## config.mk

```make
export PLATFORM = asap7
export DESIGN_NAME = reaction_result_reader
export DESIGN_NICKNAME = d
export VERILOG_FILES = /design/src/rtl/reaction_pkg.sv /design/src/rtl/bcd4_to_bin.sv /design/src/rtl/reaction_result_reader.sv
export SDC_FILE = /design/constraint.sdc
export NUM_CORES = 1
export LEC_CHECK = 0
export BUFFER_PORTS_ARGS = -buffer_cell BUFx2_ASAP7_75t_R
export CAP_MARGIN = 20
export CORE_MARGIN = 0.75
export CORE_UTILIZATION = 58
export CORNER = BC
export DETAILED_ROUTE_END_ITERATION = 16
export PLACE_DENSITY_LB_ADDON = 0.1
export SLEW_MARGIN = 20
export SYNTH_ARGS = -nofsm -noshare
export SYNTH_HDL_FRONTEND = slang
export SYNTH_HIERARCHICAL = 1
export SYNTH_MINIMUM_KEEP_SIZE = 0
export SYNTH_SLANG_ARGS = --single-unit
```

## constraint.sdc

```tcl
# times in ps, capacitances in fF
create_clock -name i_clk -period 510 [get_ports i_clk]
set_input_delay 25.5 -clock i_clk [delete_from_list [all_inputs] [get_ports i_clk]]
set_output_delay 25.5 -clock i_clk [all_outputs]
set_load 10 [all_outputs]
```

## src/rtl/reaction_pkg.sv

```systemverilog
// reaction_pkg: shared definitions for the reaction timer result path.
//   Timer state / fail codes, message length, ASCII constants, fixed
//   message strings, the reader FSM encoding and a helper that picks one
//   character of the result message.
package reaction_pkg;

   typedef enum logic [1:0] {
      ST_IDLE   = 2'd0,
      ST_RANDOM = 2'd1,
      ST_REACT  = 2'd2,
      ST_DONE   = 2'd3
   } timer_state_e;

   typedef enum logic [1:0] {
      FAIL_NONE  = 2'd0,
      FAIL_EARLY = 2'd1,
      FAIL_SLOW  = 2'd2,
      FAIL_RSVD  = 2'd3
   } fail_code_e;

   typedef enum logic {
      RD_IDLE = 1'b0,
      RD_SEND = 1'b1
   } rd_state_e;

   localparam int MSG_LEN = 5;

   localparam logic [7:0] ASCII_0   = 8'h30;
   localparam logic [7:0] ASCII_DOT = 8'h2E;
   localparam logic [7:0] ASCII_QM  = 8'h3F;

   // First character sits in the most significant byte.
   localparam logic [39:0] MSG_EARLY = "EARLY";
   localparam logic [39:0] MSG_SLOW  = "SLOW!";
   localparam logic [39:0] MSG_UNK   = "?????";

   function automatic logic [7:0] digit_char(input logic [3:0] d);
      digit_char = (d > 4'd9) ? ASCII_QM : (ASCII_0 + {4'd0, d});
   endfunction

   // Character idx (0..4) of the message for a latched code and digits
   // {d3,d2,d1,d0}.
   function automatic logic [7:0] msg_char(input logic [1:0]  code,
                                           input logic [15:0] digits,
                                           input logic [2:0]  idx);
      logic [39:0] s;
      case (code)
         FAIL_NONE:  s = {digit_char(digits[15:12]), ASCII_DOT,
                          digit_char(digits[11:8]), digit_char(digits[7:4]),
                          digit_char(digits[3:0])};
         FAIL_EARLY: s = MSG_EARLY;
         FAIL_SLOW:  s = MSG_SLOW;
         default:    s = MSG_UNK;
      endcase
      case (idx)
         3'd0:    msg_char = s[39:32];
         3'd1:    msg_char = s[31:24];
         3'd2:    msg_char = s[23:16];
         3'd3:    msg_char = s[15:8];
         default: msg_char = s[7:0];
      endcase
   endfunction

endpackage

```

## src/rtl/bcd4_to_bin.sv

```systemverilog
// bcd4_to_bin: combinational 4-digit BCD to 14-bit binary.
//   i_d3..i_d0 : BCD digits, i_d3 most significant (thousands)
//   o_bin      : i_d3*1000 + i_d2*100 + i_d1*10 + i_d0 (0..9999)
// Any digit above 9 is counted as 9 so the result never exceeds 9999.
module bcd4_to_bin (
   input  logic [3:0]  i_d3,
   input  logic [3:0]  i_d2,
   input  logic [3:0]  i_d1,
   input  logic [3:0]  i_d0,
   output logic [13:0] o_bin
);

   function automatic logic [13:0] clamp9(input logic [3:0] d);
      clamp9 = (d > 4'd9) ? 14'd9 : {10'd0, d};
   endfunction

   always_comb begin
      o_bin = clamp9(i_d3) * 14'd1000 + clamp9(i_d2) * 14'd100
            + clamp9(i_d1) * 14'd10   + clamp9(i_d0);
   end

endmodule

```

## src/rtl/reaction_result_reader.sv

```systemverilog
// reaction_result_reader: captures each finished reaction-timer round and
// streams a 5-character ASCII result message over valid/ready.
//   i_clk, i_reset_n       : clock, async active-low reset
//   i_state, i_fail_state  : timer state and result code
//   i_seg3..i_seg0         : BCD reading (seg3 = seconds, seg0 = ms)
//   i_char_ready           : sink accepts o_char
//   o_char_valid/o_char/o_char_last : character stream, last = 5th char
//   o_busy                 : message pending or in flight
//   o_result_ms/o_result_code : last captured result
//   o_attempts             : saturating capture count
//   o_best_ms/o_best_valid : best successful time
// Build option: define REACTION_BEST_TIME_EN to build the best-time record;
// otherwise o_best_ms / o_best_valid are constant 0.
module reaction_result_reader
   import reaction_pkg::*;
#(
   parameter int ATTEMPT_W = 8
) (
   input  logic                 i_clk,
   input  logic                 i_reset_n,
   input  logic [1:0]           i_state,
   input  logic [1:0]           i_fail_state,
   input  logic [3:0]           i_seg3,
   input  logic [3:0]           i_seg2,
   input  logic [3:0]           i_seg1,
   input  logic [3:0]           i_seg0,
   input  logic                 i_char_ready,
   output logic                 o_char_valid,
   output logic [7:0]           o_char,
   output logic                 o_char_last,
   output logic                 o_busy,
   output logic [13:0]          o_result_ms,
   output logic [1:0]           o_result_code,
   output logic [ATTEMPT_W-1:0] o_attempts,
   output logic [13:0]          o_best_ms,
   output logic                 o_best_valid
);

   rd_state_e             rd_state_q, rd_state_d;
   logic [1:0]            prev_state_q, prev_state_d;
   logic [2:0]            idx_q, idx_d;
   logic [15:0]           digits_q, digits_d;
   logic [1:0]            code_q, code_d;
   logic [13:0]           result_ms_q, result_ms_d;
   logic [ATTEMPT_W-1:0]  attempts_q, attempts_d;
   logic [13:0]           live_ms;
   logic                  capture;
   logic                  accept;
   logic                  xfer;

   bcd4_to_bin u_bcd (
      .i_d3  (i_seg3),
      .i_d2  (i_seg2),
      .i_d1  (i_seg1),
      .i_d0  (i_seg0),
      .o_bin (live_ms)
   );

   // Rising into done; ignored while a message is still being sent.
   assign capture = (i_state == ST_DONE) && (prev_state_q != ST_DONE);
   assign accept  = capture && (rd_state_q == RD_IDLE);
   assign xfer    = (rd_state_q == RD_SEND) && i_char_ready;

   // State register (all flops)
   always_ff @(posedge i_clk or negedge i_reset_n) begin
      if (!i_reset_n) begin
         rd_state_q   <= RD_IDLE;
         prev_state_q <= '0;
         idx_q        <= '0;
         digits_q     <= '0;
         code_q       <= '0;
         result_ms_q  <= '0;
         attempts_q   <= '0;
      end else begin
         rd_state_q   <= rd_state_d;
         prev_state_q <= prev_state_d;
         idx_q        <= idx_d;
         digits_q     <= digits_d;
         code_q       <= code_d;
         result_ms_q  <= result_ms_d;
         attempts_q   <= attempts_d;
      end
   end

   // Next-state logic
   always_comb begin
      rd_state_d = rd_state_q;
      case (rd_state_q)
         RD_IDLE: if (capture)                  rd_state_d = RD_SEND;
         RD_SEND: if (xfer && idx_q == 3'd4)    rd_state_d = RD_IDLE;
         default:                               rd_state_d = RD_IDLE;
      endcase
   end

   // Datapath next values
   always_comb begin
      prev_state_d = i_state;
      idx_d        = idx_q;
      digits_d     = digits_q;
      code_d       = code_q;
      result_ms_d  = result_ms_q;
      attempts_d   = attempts_q;
      if (accept) begin
         idx_d       = '0;
         digits_d    = {i_seg3, i_seg2, i_seg1, i_seg0};
         code_d      = i_fail_state;
         result_ms_d = live_ms;
         if (!(&attempts_q)) attempts_d = attempts_q + ATTEMPT_W'(1);
      end else if (xfer) begin
         idx_d = idx_q + 3'd1;
      end
   end

   // Outputs
   always_comb begin
      o_char_valid  = (rd_state_q == RD_SEND);
      o_busy        = o_char_valid;
      o_char        = o_char_valid ? msg_char(code_q, digits_q, idx_q) : 8'h00;
      o_char_last   = o_char_valid && (idx_q == 3'd4);
      o_result_ms   = result_ms_q;
      o_result_code = code_q;
      o_attempts    = attempts_q;
   end

`ifdef REACTION_BEST_TIME_EN
   logic [13:0] best_ms_q, best_ms_d;
   logic        best_valid_q, best_valid_d;

   always_ff @(posedge i_clk or negedge i_reset_n) begin
      if (!i_reset_n) begin
         best_ms_q    <= '0;
         best_valid_q <= 1'b0;
      end else begin
         best_ms_q    <= best_ms_d;
         best_valid_q <= best_valid_d;
      end
   end

   // Ties keep the existing record.
   always_comb begin
      best_ms_d    = best_ms_q;
      best_valid_d = best_valid_q;
      if (accept && i_fail_state == FAIL_NONE &&
          (!best_valid_q || live_ms < best_ms_q)) begin
         best_ms_d    = live_ms;
         best_valid_d = 1'b1;
      end
   end

   assign o_best_ms    = best_ms_q;
   assign o_best_valid = best_valid_q;
`else
   assign o_best_ms    = '0;
   assign o_best_valid = 1'b0;
`endif

endmodule

```

==> flow_metrics.tcl, run 1 <==
set metrics [dict create \
    finalCriticalPeriod_ps 381 \
    synth-seq-cells 46 \
    rsz0062_at_grt "no" \
    syn_inst 466 \
    drt_iter0_drc 116 \
    fillers 586 \
    crit_required_ps 538 \
    cts.htree.levels 2 \
    start_util_pct 59.7 \
    cts_hold_buf 8 \
    async_flop_share_pct 100 \
    power_density_nw_per_um2 16400 \
    skew_ps 5.57 \
    overflow 0 \
    tns_ps 0 \
    cp-end-kind "flip-flop" \
    worst_pin_slew_ps 155 \
    fmax_mhz 2630 \
    clk_path_buf_depth 2 \
    die_w_um 11.5 \
    final-hold-violation-count 0 \
    via_per_inst 6.95 \
    critPathMaxFanout 11 \
    area_delta_synth_final_pct 12.1 \
    syn_area_um2 58.0 \
    io-pin-count 73 \
    fin_util_pct 67.0 \
    startpoint_type "input pin" \
    portBuffers 56 \
    synthTopCellsByArea "DFFASRHQNx1 (30%), AO21x1 (9.2%), XNOR2x2 (5.0%)" \
    leakagePower_nw 34.7 \
    drc 0 \
    dr.pass1.iters 4 \
    outcome "complete, no violations" \
    holdCritPathClass "input pin to flip-flop" \
    detail-route-antenna-nets 0 \
    ys_seq_area_share_pct 30.1 \
    dp_cells 612 \
    rows 36 \
    cts_tree "done" \
    place.detailed.hpwl_um 855 \
    die-area_um2 132 \
    period_share_pct 74.6 \
    clock_sinks 46 \
    fin_nets 588 \
    clk_pin_slew_worst_paths_ps 33 \
    antenna_cells 0 \
    cts_root_buffer "BUFx2" \
    post_cts.repair.setup_buffers 0 \
    arrival_ps 409 \
    grt_util_all_layers_pct 10.0 \
    die_h_um 11.5 \
    setup_viol 0 \
    cap_viol_max_count 0 \
    synthFlopType "DFFASRHQNx1" \
    path_class "input pin to flip-flop" \
    synth_commonest_cells "AO21x1 (61), INVx1 (53), DFFASRHQNx1 (46)" \
    wl_per_cell_um 1.74 \
    synth_top_area_share_pct 30.1 \
    yosysWarnings 33 \
    drive_gt1_share_pct 33.9 \
    grt_pass1_wl_um 1810 \
    max-vdd-ir-drop_mv 5.44 \
    numCtsBuffers 5 \
    grt_pass1_vias 3924 \
    fp.coreArea_um2 97.1 \
    report.final.slew_viol_count 0 \
    cts_resized 0 \
    drt_wl_total_um 1100 \
    clock_latency_ps 43 \
    instances_no_fill 632 \
    yosysMostFrequentCell "AO21x1" \
    gp_congestion 0.578 \
    slew_headroom_pct 51.5 \
    ys_types 48 \
    grt_max_degree 47 \
    synth_area_leader_cell "DFFASRHQNx1" \
    dr_total_vias 4391 \
    syn_avg_cell_area_um2 0.124 \
]
metrics by stage:
step	instance area (um2)	setup slack, ps	total power [mW]	hold WS, ps
6_report	65.0	129	1.07	1.60
5_1_grt	65.0	117	1.10	0.112
4_1_cts	64.7	132	1.06	0.277
3_5_place_dp	63.4	88.0	0.989	27.7
3_3_place_gp	63.4	97.3	0.985	27.6
2_1_floorplan	60.6	124	0.899	8.60
cell usage in the layout (no fill, tap or decap), types with 16 or more instances in the layout:
master       instances
AND2x2              19
OA21x2              24
DFFASRHQNx1         46
XNOR2x2             18
AND3x1              28
INVx1               53
NOR2x1              30
BUFx2               73
TIELOx1             16
NAND2x1             21
TIEHIx1             46
AO21x1              61
cell type report:
cell class                      instances  area [um2]  share of cell area, %
Timing Repair Buffer                   68        4.96                   7.62
Inverter                               57        2.62                   4.04
Sequential cell                        46        17.4                   26.8
Clock buffer                            6       0.598                  0.919
Clock inverter                          2       0.175                  0.269
Tie cell                               62        2.71                   4.17
Tap cell                               72        2.10                   3.23
Multi-Input combinational cell        319        34.4                   52.9
registers in the layout, indices dropped and copies added (netlist names):
signal,count
prev_state_q,2
idx_q,3
o_attempts,8
o_result_ms,14
o_busy,1
digits_q,16
o_result_code,2
per-layer routing:
metal  routed length [um]  track usage [%]  share of wire [%]
M7                      0                0                  0
M2                    434             25.1                 39
M4                    110             2.39                 10
M6                      0                0                  0
M5                     28             2.11                2.5
M3                    529             19.6                 48
final timing paths:
path	startpoint	to	slack, ps	cells after the start
max	i_seg3[1]	o_result_ms[11]	129	17
min	i_seg1[2]	digits_q[6]	2	2
max reg2reg	o_busy	o_attempts[5]	240	3
min reg2reg	o_attempts[4]	o_attempts[4]	42	1
max in group asynchronous	i_reset_n	o_result_ms[4]	458	2
min in group asynchronous	i_reset_n	digits_q[4]	13	2
power breakdown:
part	leakage, nW	total (mW)	switching (mW)	internal [mW]
registers	5.34	0.312	0.0930	0.219
logic	28.8	0.677	0.398	0.279
clock network	0.576	0.0761	0.0464	0.0297
cells by family (layout without fill, tap and decap cells):
| logic type | count (synthesis) | count (layout) | share of synthesized area [%] |
|---|---|---|---|
| buffers and inverters | 99 | 133 | 10.4 |
| adders and majority gates | 8 | 8 | 2.56 |
| and+or+nand+nor | 147 | 147 | 23.8 |
| other | 2 | 62 | 0.151 |
| DFF | 46 | 46 | 30.1 |
| xor gates and xnor gates | 27 | 27 | 7.57 |
| AOI/OAI and AO/OA | 137 | 137 | 25.4 |
critical path, stage by stage:
cell and delay, ps:
BUFx2 24, OR2x2 24, AOI21x1 13, FAx1 65, FAx1 46, INVx1 15, NAND3x1 16, INVx1 15
FAx1 20, INVx1 10, AO32x1 22, AND3x1 22, OA31x2 21, AO22x1 21, XNOR2x1 18, AND3x1 18
AO21x1 12
Power figures use the tool's default switching activity.
==> inputs of run 2 (changes only) <==
- ABC_AREA: not set -> 1
- CORE_UTILIZATION: 58 -> 53
- clock period: 510 -> 318 ps (I/O delays scaled with it)
==> run 2 against run 1 <==
Sequential share of layout area decreased by 2.8 points. Cell area increased by 12%. Clock-buffer cell count increased by 1. Utilization decreased by 2.8 points. Register-to-register slack got worse by 160 ps. Via count decreased by 2.1%. Critical path depth unchanged. Hold slack got worse by 0.76 ps. Combinational power increased by 70%. Highest routed layer unchanged.
==> flow_metrics.tcl, run 2 <==
set metrics [dict create \
    power_density_nw_per_um2 24400 \
    grt_pass1_vias 4108 \
    cts_tree "done" \
    final-seq-area_um2 17.4 \
    syn_area_um2 61.6 \
    worst_path_largest_cell_delay_ps 46 \
    setup_viol 0 \
    detail-route-antenna-nets 0 \
    overflow 0 \
    drive_gt1_share_pct 29.5 \
    startpoint_type "input pin" \
    synthFlopType "DFFASRHQNx1" \
    grt_util_all_layers_pct 9.07 \
    fillers 640 \
    r2r_setup_slack_ps 83 \
    mostFrequentLayoutCells "BUFx2 (83), NOR2x1 (78), INVx1 (65), NAND2x1 (50)" \
    fp.coreArea_um2 113 \
    gp_congestion 0.530 \
    ys_seq_area_share_pct 28.3 \
    die-area_um2 151 \
    grt_max_degree 59 \
    syn_inst 507 \
    dr_total_vias 4298 \
    yosysMostFrequentCell "NOR2x1" \
    holdCritPathClass "input pin to asynchronous set/reset pin" \
    synth_top_area_share_pct 28.3 \
    synth-seq-cells 46 \
    grt_use_m2_pct 20.8 \
    regMostFlops "digits_q" \
    rows 39 \
    cts_root_buffer "BUFx4" \
    async_flop_share_pct 100 \
    yosysWarnings 33 \
    worst_path_dominant_cell_family "adder cells" \
    arrival_ps 332 \
    critPathMaxFanout 3 \
    clk_pin_slew_worst_paths_ps 20 \
    max-vdd-ir-drop_mv 12.8 \
    wl_per_cell_um 1.48 \
    clk_path_buf_depth 2 \
    rsz0062_at_grt "no" \
    io-pin-count 73 \
    layout_commonest_cell "BUFx2" \
    synthTopCellsByArea "DFFASRHQNx1 (28%), NOR2x1 (11%), AOI21x1 (7.2%)" \
    slew_headroom_pct 51.3 \
    dr.pass1.iters 4 \
    syn_avg_cell_area_um2 0.121 \
    drt_wl_total_um 1070 \
    crit_required_ps 349 \
    via_per_inst 5.93 \
    ys_types 37 \
    area_delta_synth_final_pct 17.9 \
    start_util_pct 54.4 \
    dp_cells 689 \
    report.final.slew_viol_count 0 \
    skew_ps 2.87 \
    grt_pass1_wl_um 1820 \
    place.detailed.hpwl_um 858 \
    grtUsagem4_pct 1.81 \
    final-hold-violation-count 0 \
    finalCriticalPeriod_ps 301 \
    cpMaxStageDelayCell "FAx1" \
    period_share_pct 94.7 \
    portBuffers 56 \
    clock_sinks 46 \
    clock_latency_ps 43 \
    antenna_cells 0 \
    synth_commonest_cells "NOR2x1 (79), INVx1 (65), NAND2x1 (50)" \
    power_mw 1.77 \
    cp_num_buf_inv 6 \
    drt_iter0_drc 44 \
    numCtsBuffers 5 \
    cp_common_cell "FAx1" \
    largest_reg_flops 16 \
    worst_pin_slew_ps 156 \
    gr-max-usage-layer "M2" \
    cts_resized 0 \
    cts.htree.levels 2 \
    die_h_um 12.3 \
    instances_no_fill 725 \
    outcome "complete, no violations" \
    cp-end-kind "flip-flop" \
    leakagePower_nw 39.2 \
    drc 0 \
    m3_usage_pct 18.9 \
    die_w_um 12.3 \
    synth_area_leader_cell "DFFASRHQNx1" \
    path_class "input pin to flip-flop" \
    path_cells "BUFx2 > BUFx2 > INVx1 > AND2x4 > NOR2x2 > INVx2 > FAx1 > BUFx3 > FAx1 > NOR2x1 > FAx1 > INVx1 > NAND3x1 > OAI21x1 > AOI21x1 > XOR2x2 > AO21x1" \
    fmax_mhz 3320 \
    fin_nets 675 \
    cap_viol_max_count 0 \
    multi_input_area_um2 37.2 \
]
run 2: worst paths after layout:
path	startpoint	endpoint	cells past startpoint
setup / recovery	i_seg3[2]	o_result_ms[9]	17
hold / removal	i_reset_n	digits_q[9]	1
setup reg to reg	o_busy	o_result_code[1]	5
hold reg to reg	o_attempts[7]	o_attempts[7]	1
max in group asynchronous	i_reset_n	prev_state_q[0]	1
min in group i_clk	i_seg2[2]	digits_q[10]	3
run 2: per-stage QoR:
step	instance area (um2)	hold WS (ps)	setup WS [ps]	TNS [ps]	util, %
2_1_floorplan	64.3	-1.00	0.224	0	-
3_3_place_gp	69.6	18.8	-24.2	-158	61.5
3_5_place_dp	69.6	18.9	-31.1	-208	61.5
4_1_cts	72.4	0.603	4.91	0	64.0
5_1_grt	72.6	1.12	4.71	0	64.1
6_report	72.6	0.847	17.0	0	64.1
run 2: where the power goes:
part	internal [mW]	switching, mW	total [mW]
logic	0.433	0.722	1.15
registers	0.337	0.142	0.479
clock network	0.0656	0.0735	0.139
run 2: worst register-to-register path, stage delays in order, from the launching register on:
cell and delay [ps]:
DFFASRHQNx1 80, NAND2x2 31, NOR2x2 28, BUFx6f 36, NOR2x1 33, AO21x1 14
run 2: kinds of logic (layout without fill, tap and decap cells):
group                    count (synthesis)  count (layout)  share of synthesized area [%]
buffers and inverters                  112             192                           11.2
XOR/XNOR                                28              28                           7.46
flip-flops                              46              46                           28.3
AND/OR/NAND/NOR                        182             182                           28.2
AO/OA/AOI/OAI                          131             131                           22.7
adder cells (fa/ha/maj)                  6               6                           1.99
other                                    2              62                          0.142
run 2: repair_timing:
action	4_1_cts	5_1_grt
hold endpoints to repair	17	0
setup buffers	0	2
hold buffers	26	0
endpoints found under the setup margin	0	4
run 2: metal layers:
layer	up-vias	routed length, um
M7	-	0
M6	0	0
M5	0	39
M4	47	70
M3	179	546
M2	2314	414
M1	1758	-
run 2: cell type report:
type                    count  share of cell area (%)
clock inverters             1                   0.141
repair buffers            106                    11.3
multi-input cells         347                    51.3
flip-flops and latches     46                    24.0
inverters                  78                    5.28
well taps                  78                    3.13
tie cells                  62                    3.74
clock buffers               7                    1.12
==> inputs of run 3 (changes only) <==
- CORE_UTILIZATION: 53 -> 52
- SYNTH_HIERARCHICAL: 1 -> not set
- SYNTH_MINIMUM_KEEP_SIZE: 0 -> not set
==> run 3 against run 2 <==
The flow now finishes with violations (setup timing). Clock power down 20%. Clock skew is 2.5 ps higher. Flip-flop and latch count unchanged. Register-to-register slack worse by 19 ps. Die area fell by 4.8%. Total power shrank 1.1%. Utilization grew 3.0 points. Hold slack gained 2.0 ps. Combinational power is essentially flat. Critical path depth up 2. Cell area is 1.1% lower. Largest cell class unchanged. Highest routed layer unchanged.
==> flow_metrics.tcl, run 3 <==
set metrics [dict create \
    syn_area_um2 57.1 \
    synth_top_area_share_pct 30.5 \
    clock_latency_ps 44 \
    rsz0062_at_grt "yes" \
    cp-end-kind "flip-flop" \
    gp_congestion 0.522 \
    layout_commonest_cell "BUFx2" \
    ys_seq_area_share_pct 30.5 \
    syn_inst 476 \
    crit_required_ps 348 \
    path_cells "BUFx12f > INVx8 > AO21x1 > AND2x2 > OA21x2 > OR2x2 > FAx1 > FAx1 > INVx1 > NAND3x1 > INVx1 > FAx1 > INVx1 > NAND2x1 > OA21x2 > AOI21x1 > OAI21x1 > XOR2x2 > AO21x2" \
    grt_max_degree 47 \
    yosysWarnings 1 \
    r2r_setup_slack_ps 64 \
    portBuffers 56 \
    comb_power_share_pct 67.6 \
    synth_commonest_cells "INVx1 (78), NOR2x1 (55), NAND2x1 (51)" \
    final-hold-violation-count 0 \
    max-vdd-ir-drop_mv 14.1 \
    ys_types 39 \
    die_w_um 12.0 \
    slew_headroom_pct 49.2 \
    drt_wl_total_um 1110 \
    outcome "finished with violations" \
    grt_pass1_vias 4369 \
    finalCriticalPeriod_ps 327 \
    report.final.slew_viol_count 0 \
    cap_viol_max_count 0 \
    drive_gt1_share_pct 33.4 \
    clk_path_buf_depth 2 \
    wl_per_cell_um 1.52 \
    grt_pass1_wl_um 1880 \
    critPathMaxFanout 3 \
    synth-seq-cells 46 \
    synth_area_leader_cell "DFFASRHQNx1" \
    worst_path_largest_cell_delay_ps 45 \
    cp_num_buf_inv 5 \
    yosysMostFrequentCell "INVx1" \
    setup_viol 3 \
    fin_nets 681 \
    drc 0 \
    grt_util_all_layers_pct 9.57 \
    dp_cells 686 \
    largest_reg_flops 16 \
    layout_setup_ws_ps -8.68 \
    cpMaxStageDelayCell "FAx1" \
    dp_slack_ps -59.5 \
    start_util_pct 53.4 \
    die_h_um 12.0 \
    fp.coreArea_um2 107 \
    seqPwrFrac_pct 26.0 \
    leakagePower_nw 38.6 \
    fillers 616 \
    power_density_nw_per_um2 24400 \
    multi_input_area_um2 33.0 \
    detail-route-antenna-nets 0 \
    instances_no_fill 728 \
    violations "setup timing" \
    fmax_mhz 3060 \
    area_delta_synth_final_pct 25.7 \
    synthFlopType "DFFASRHQNx1" \
    rows 38 \
    clk_pin_slew_worst_paths_ps 34 \
    skew_ps 5.36 \
    io-pin-count 73 \
    cts_tree "done" \
    period_share_pct 103 \
    p_int_mw 0.839 \
    worst_path_dominant_cell_family "adder cells" \
    path_class "input pin to flip-flop" \
    mostFrequentLayoutCells "BUFx2 (85), INVx1 (75), BUFx3 (59), NOR2x1 (54), NAND2x1 (51)" \
    place.detailed.hpwl_um 860 \
    die-area_um2 144 \
    switching_share_pct 52.1 \
    tns_ps -17.7 \
    clock_sinks 46 \
    startpoint_type "input pin" \
    regMostFlops "digits_q" \
    switchingPower_mw 0.913 \
    drt_iter0_drc 61 \
    numCtsBuffers 5 \
    cts.htree.levels 2 \
    dr_total_vias 4414 \
    overflow 0 \
    cts_root_buffer "BUFx2" \
    synthTopCellsByArea "DFFASRHQNx1 (31%), NOR2x1 (8.4%), NAND2x1 (7.8%)" \
    arrival_ps 356 \
    dr.pass1.iters 3 \
    holdCritPathClass "input pin to flip-flop" \
    worst_pin_slew_ps 163 \
    syn_avg_cell_area_um2 0.120 \
    async_flop_share_pct 100 \
    power_mw 1.75 \
    final-seq-area_um2 17.4 \
    clockPowerShare_pct 6.4 \
    via_per_inst 6.06 \
    antenna_cells 0 \
]
-- run 3: changes by cell type after synthesis, sizes merged, moves of 5 or more --
cell / before / now
OAI21: 35 / 23
OA21: 7 / 14
NOR2: 84 / 59
AND2: 19 / 6
AND3: 9 / 18
INV: 78 / 86
AOI21: 38 / 31
OA211: 0 / 5
-- run 3: final timing paths --
| path | start | to | cells past startpoint |
|---|---|---|---|
| worst max-delay path | i_seg1[3] | o_result_ms[9] | 19 |
| worst min-delay path | i_seg3[3] | digits_q[15] | 3 |
| worst max register to register | o_busy | o_attempts[5] | 8 |
| worst min register to register | o_attempts[6] | o_attempts[6] | 1 |
| max in group asynchronous | i_reset_n | o_attempts[1] | 2 |
| min in group asynchronous | i_reset_n | o_result_ms[11] | 2 |
-- run 3: metal layers --
metal  up-vias  wire length, um  global-route usage [%]
M7           -                0                       0
M6           0                0                       0
M5           0               39                    2.67
M4          52               68                    1.98
M3         198              591                    20.6
M2        2399              409                    21.1
M1        1765                -                       -
-- run 3: tightest hold or removal path: cells and delay by family --
family	cells	cell delay, ps
buffers and inverters	2	30
AO/OA/AOI/OAI	1	15
-- run 3: metrics by stage --
| step | utilization, % | cell area (um2) | hold slack, ps |
|---|---|---|---|
| floorplan | - | 60.0 | -1.00 |
| global placement | 63.6 | 68.0 | 18.3 |
| detailed placement | 63.6 | 68.0 | 18.4 |
| CTS | 66.7 | 71.3 | 0.0398 |
| global route | 67.2 | 71.8 | 0.912 |
| finish | 67.2 | 71.8 | 2.85 |
-- run 3: timing repair --
item	4_1_cts	5_1_grt
setup endpoints to repair	3	3
hold buffers	25	2
setup buffers	3	4
resized for setup	10	0
endpoints found under the hold margin	28	2
pin swaps	9	7
gates cloned	0	0
-- run 3: cell type report --
| cell class | instances | share of cell area [%] |
|---|---|---|
| clock buffers | 5 | 0.508 |
| clock inverters | 3 | 0.690 |
| inverters | 86 | 5.66 |
| multi-input cells | 308 | 45.9 |
| flip-flops and latches | 46 | 24.3 |
| well taps | 76 | 3.09 |
| tie cells | 62 | 3.78 |
| repair buffers | 142 | 16.1 |
-- run 3: power by group through the flow --
stage	Sequential, mW	Clock [mW]	Combinational, mW
6_report	0.456	0.111	1.18
4_1_cts	0.457	0.114	1.18
2_1_floorplan	0.432	0	0.997
5_1_grt	0.464	0.120	1.23
3_5_place_dp	0.464	0	1.17
3_3_place_gp	0.462	0	1.16
-- run 3: logic make-up (layout without fill, tap and decap cells) --
logic type / after synthesis / after routing / synth area share (%)
compound gates: 129 / 129 / 24.6
xor+xnor: 21 / 21 / 5.95
flops: 46 / 46 / 30.5
other cells: 2 / 62 / 0.153
fa+ha+maj: 7 / 7 / 2.50
simple gates: 151 / 151 / 24.6
buf+inv: 120 / 236 / 11.7
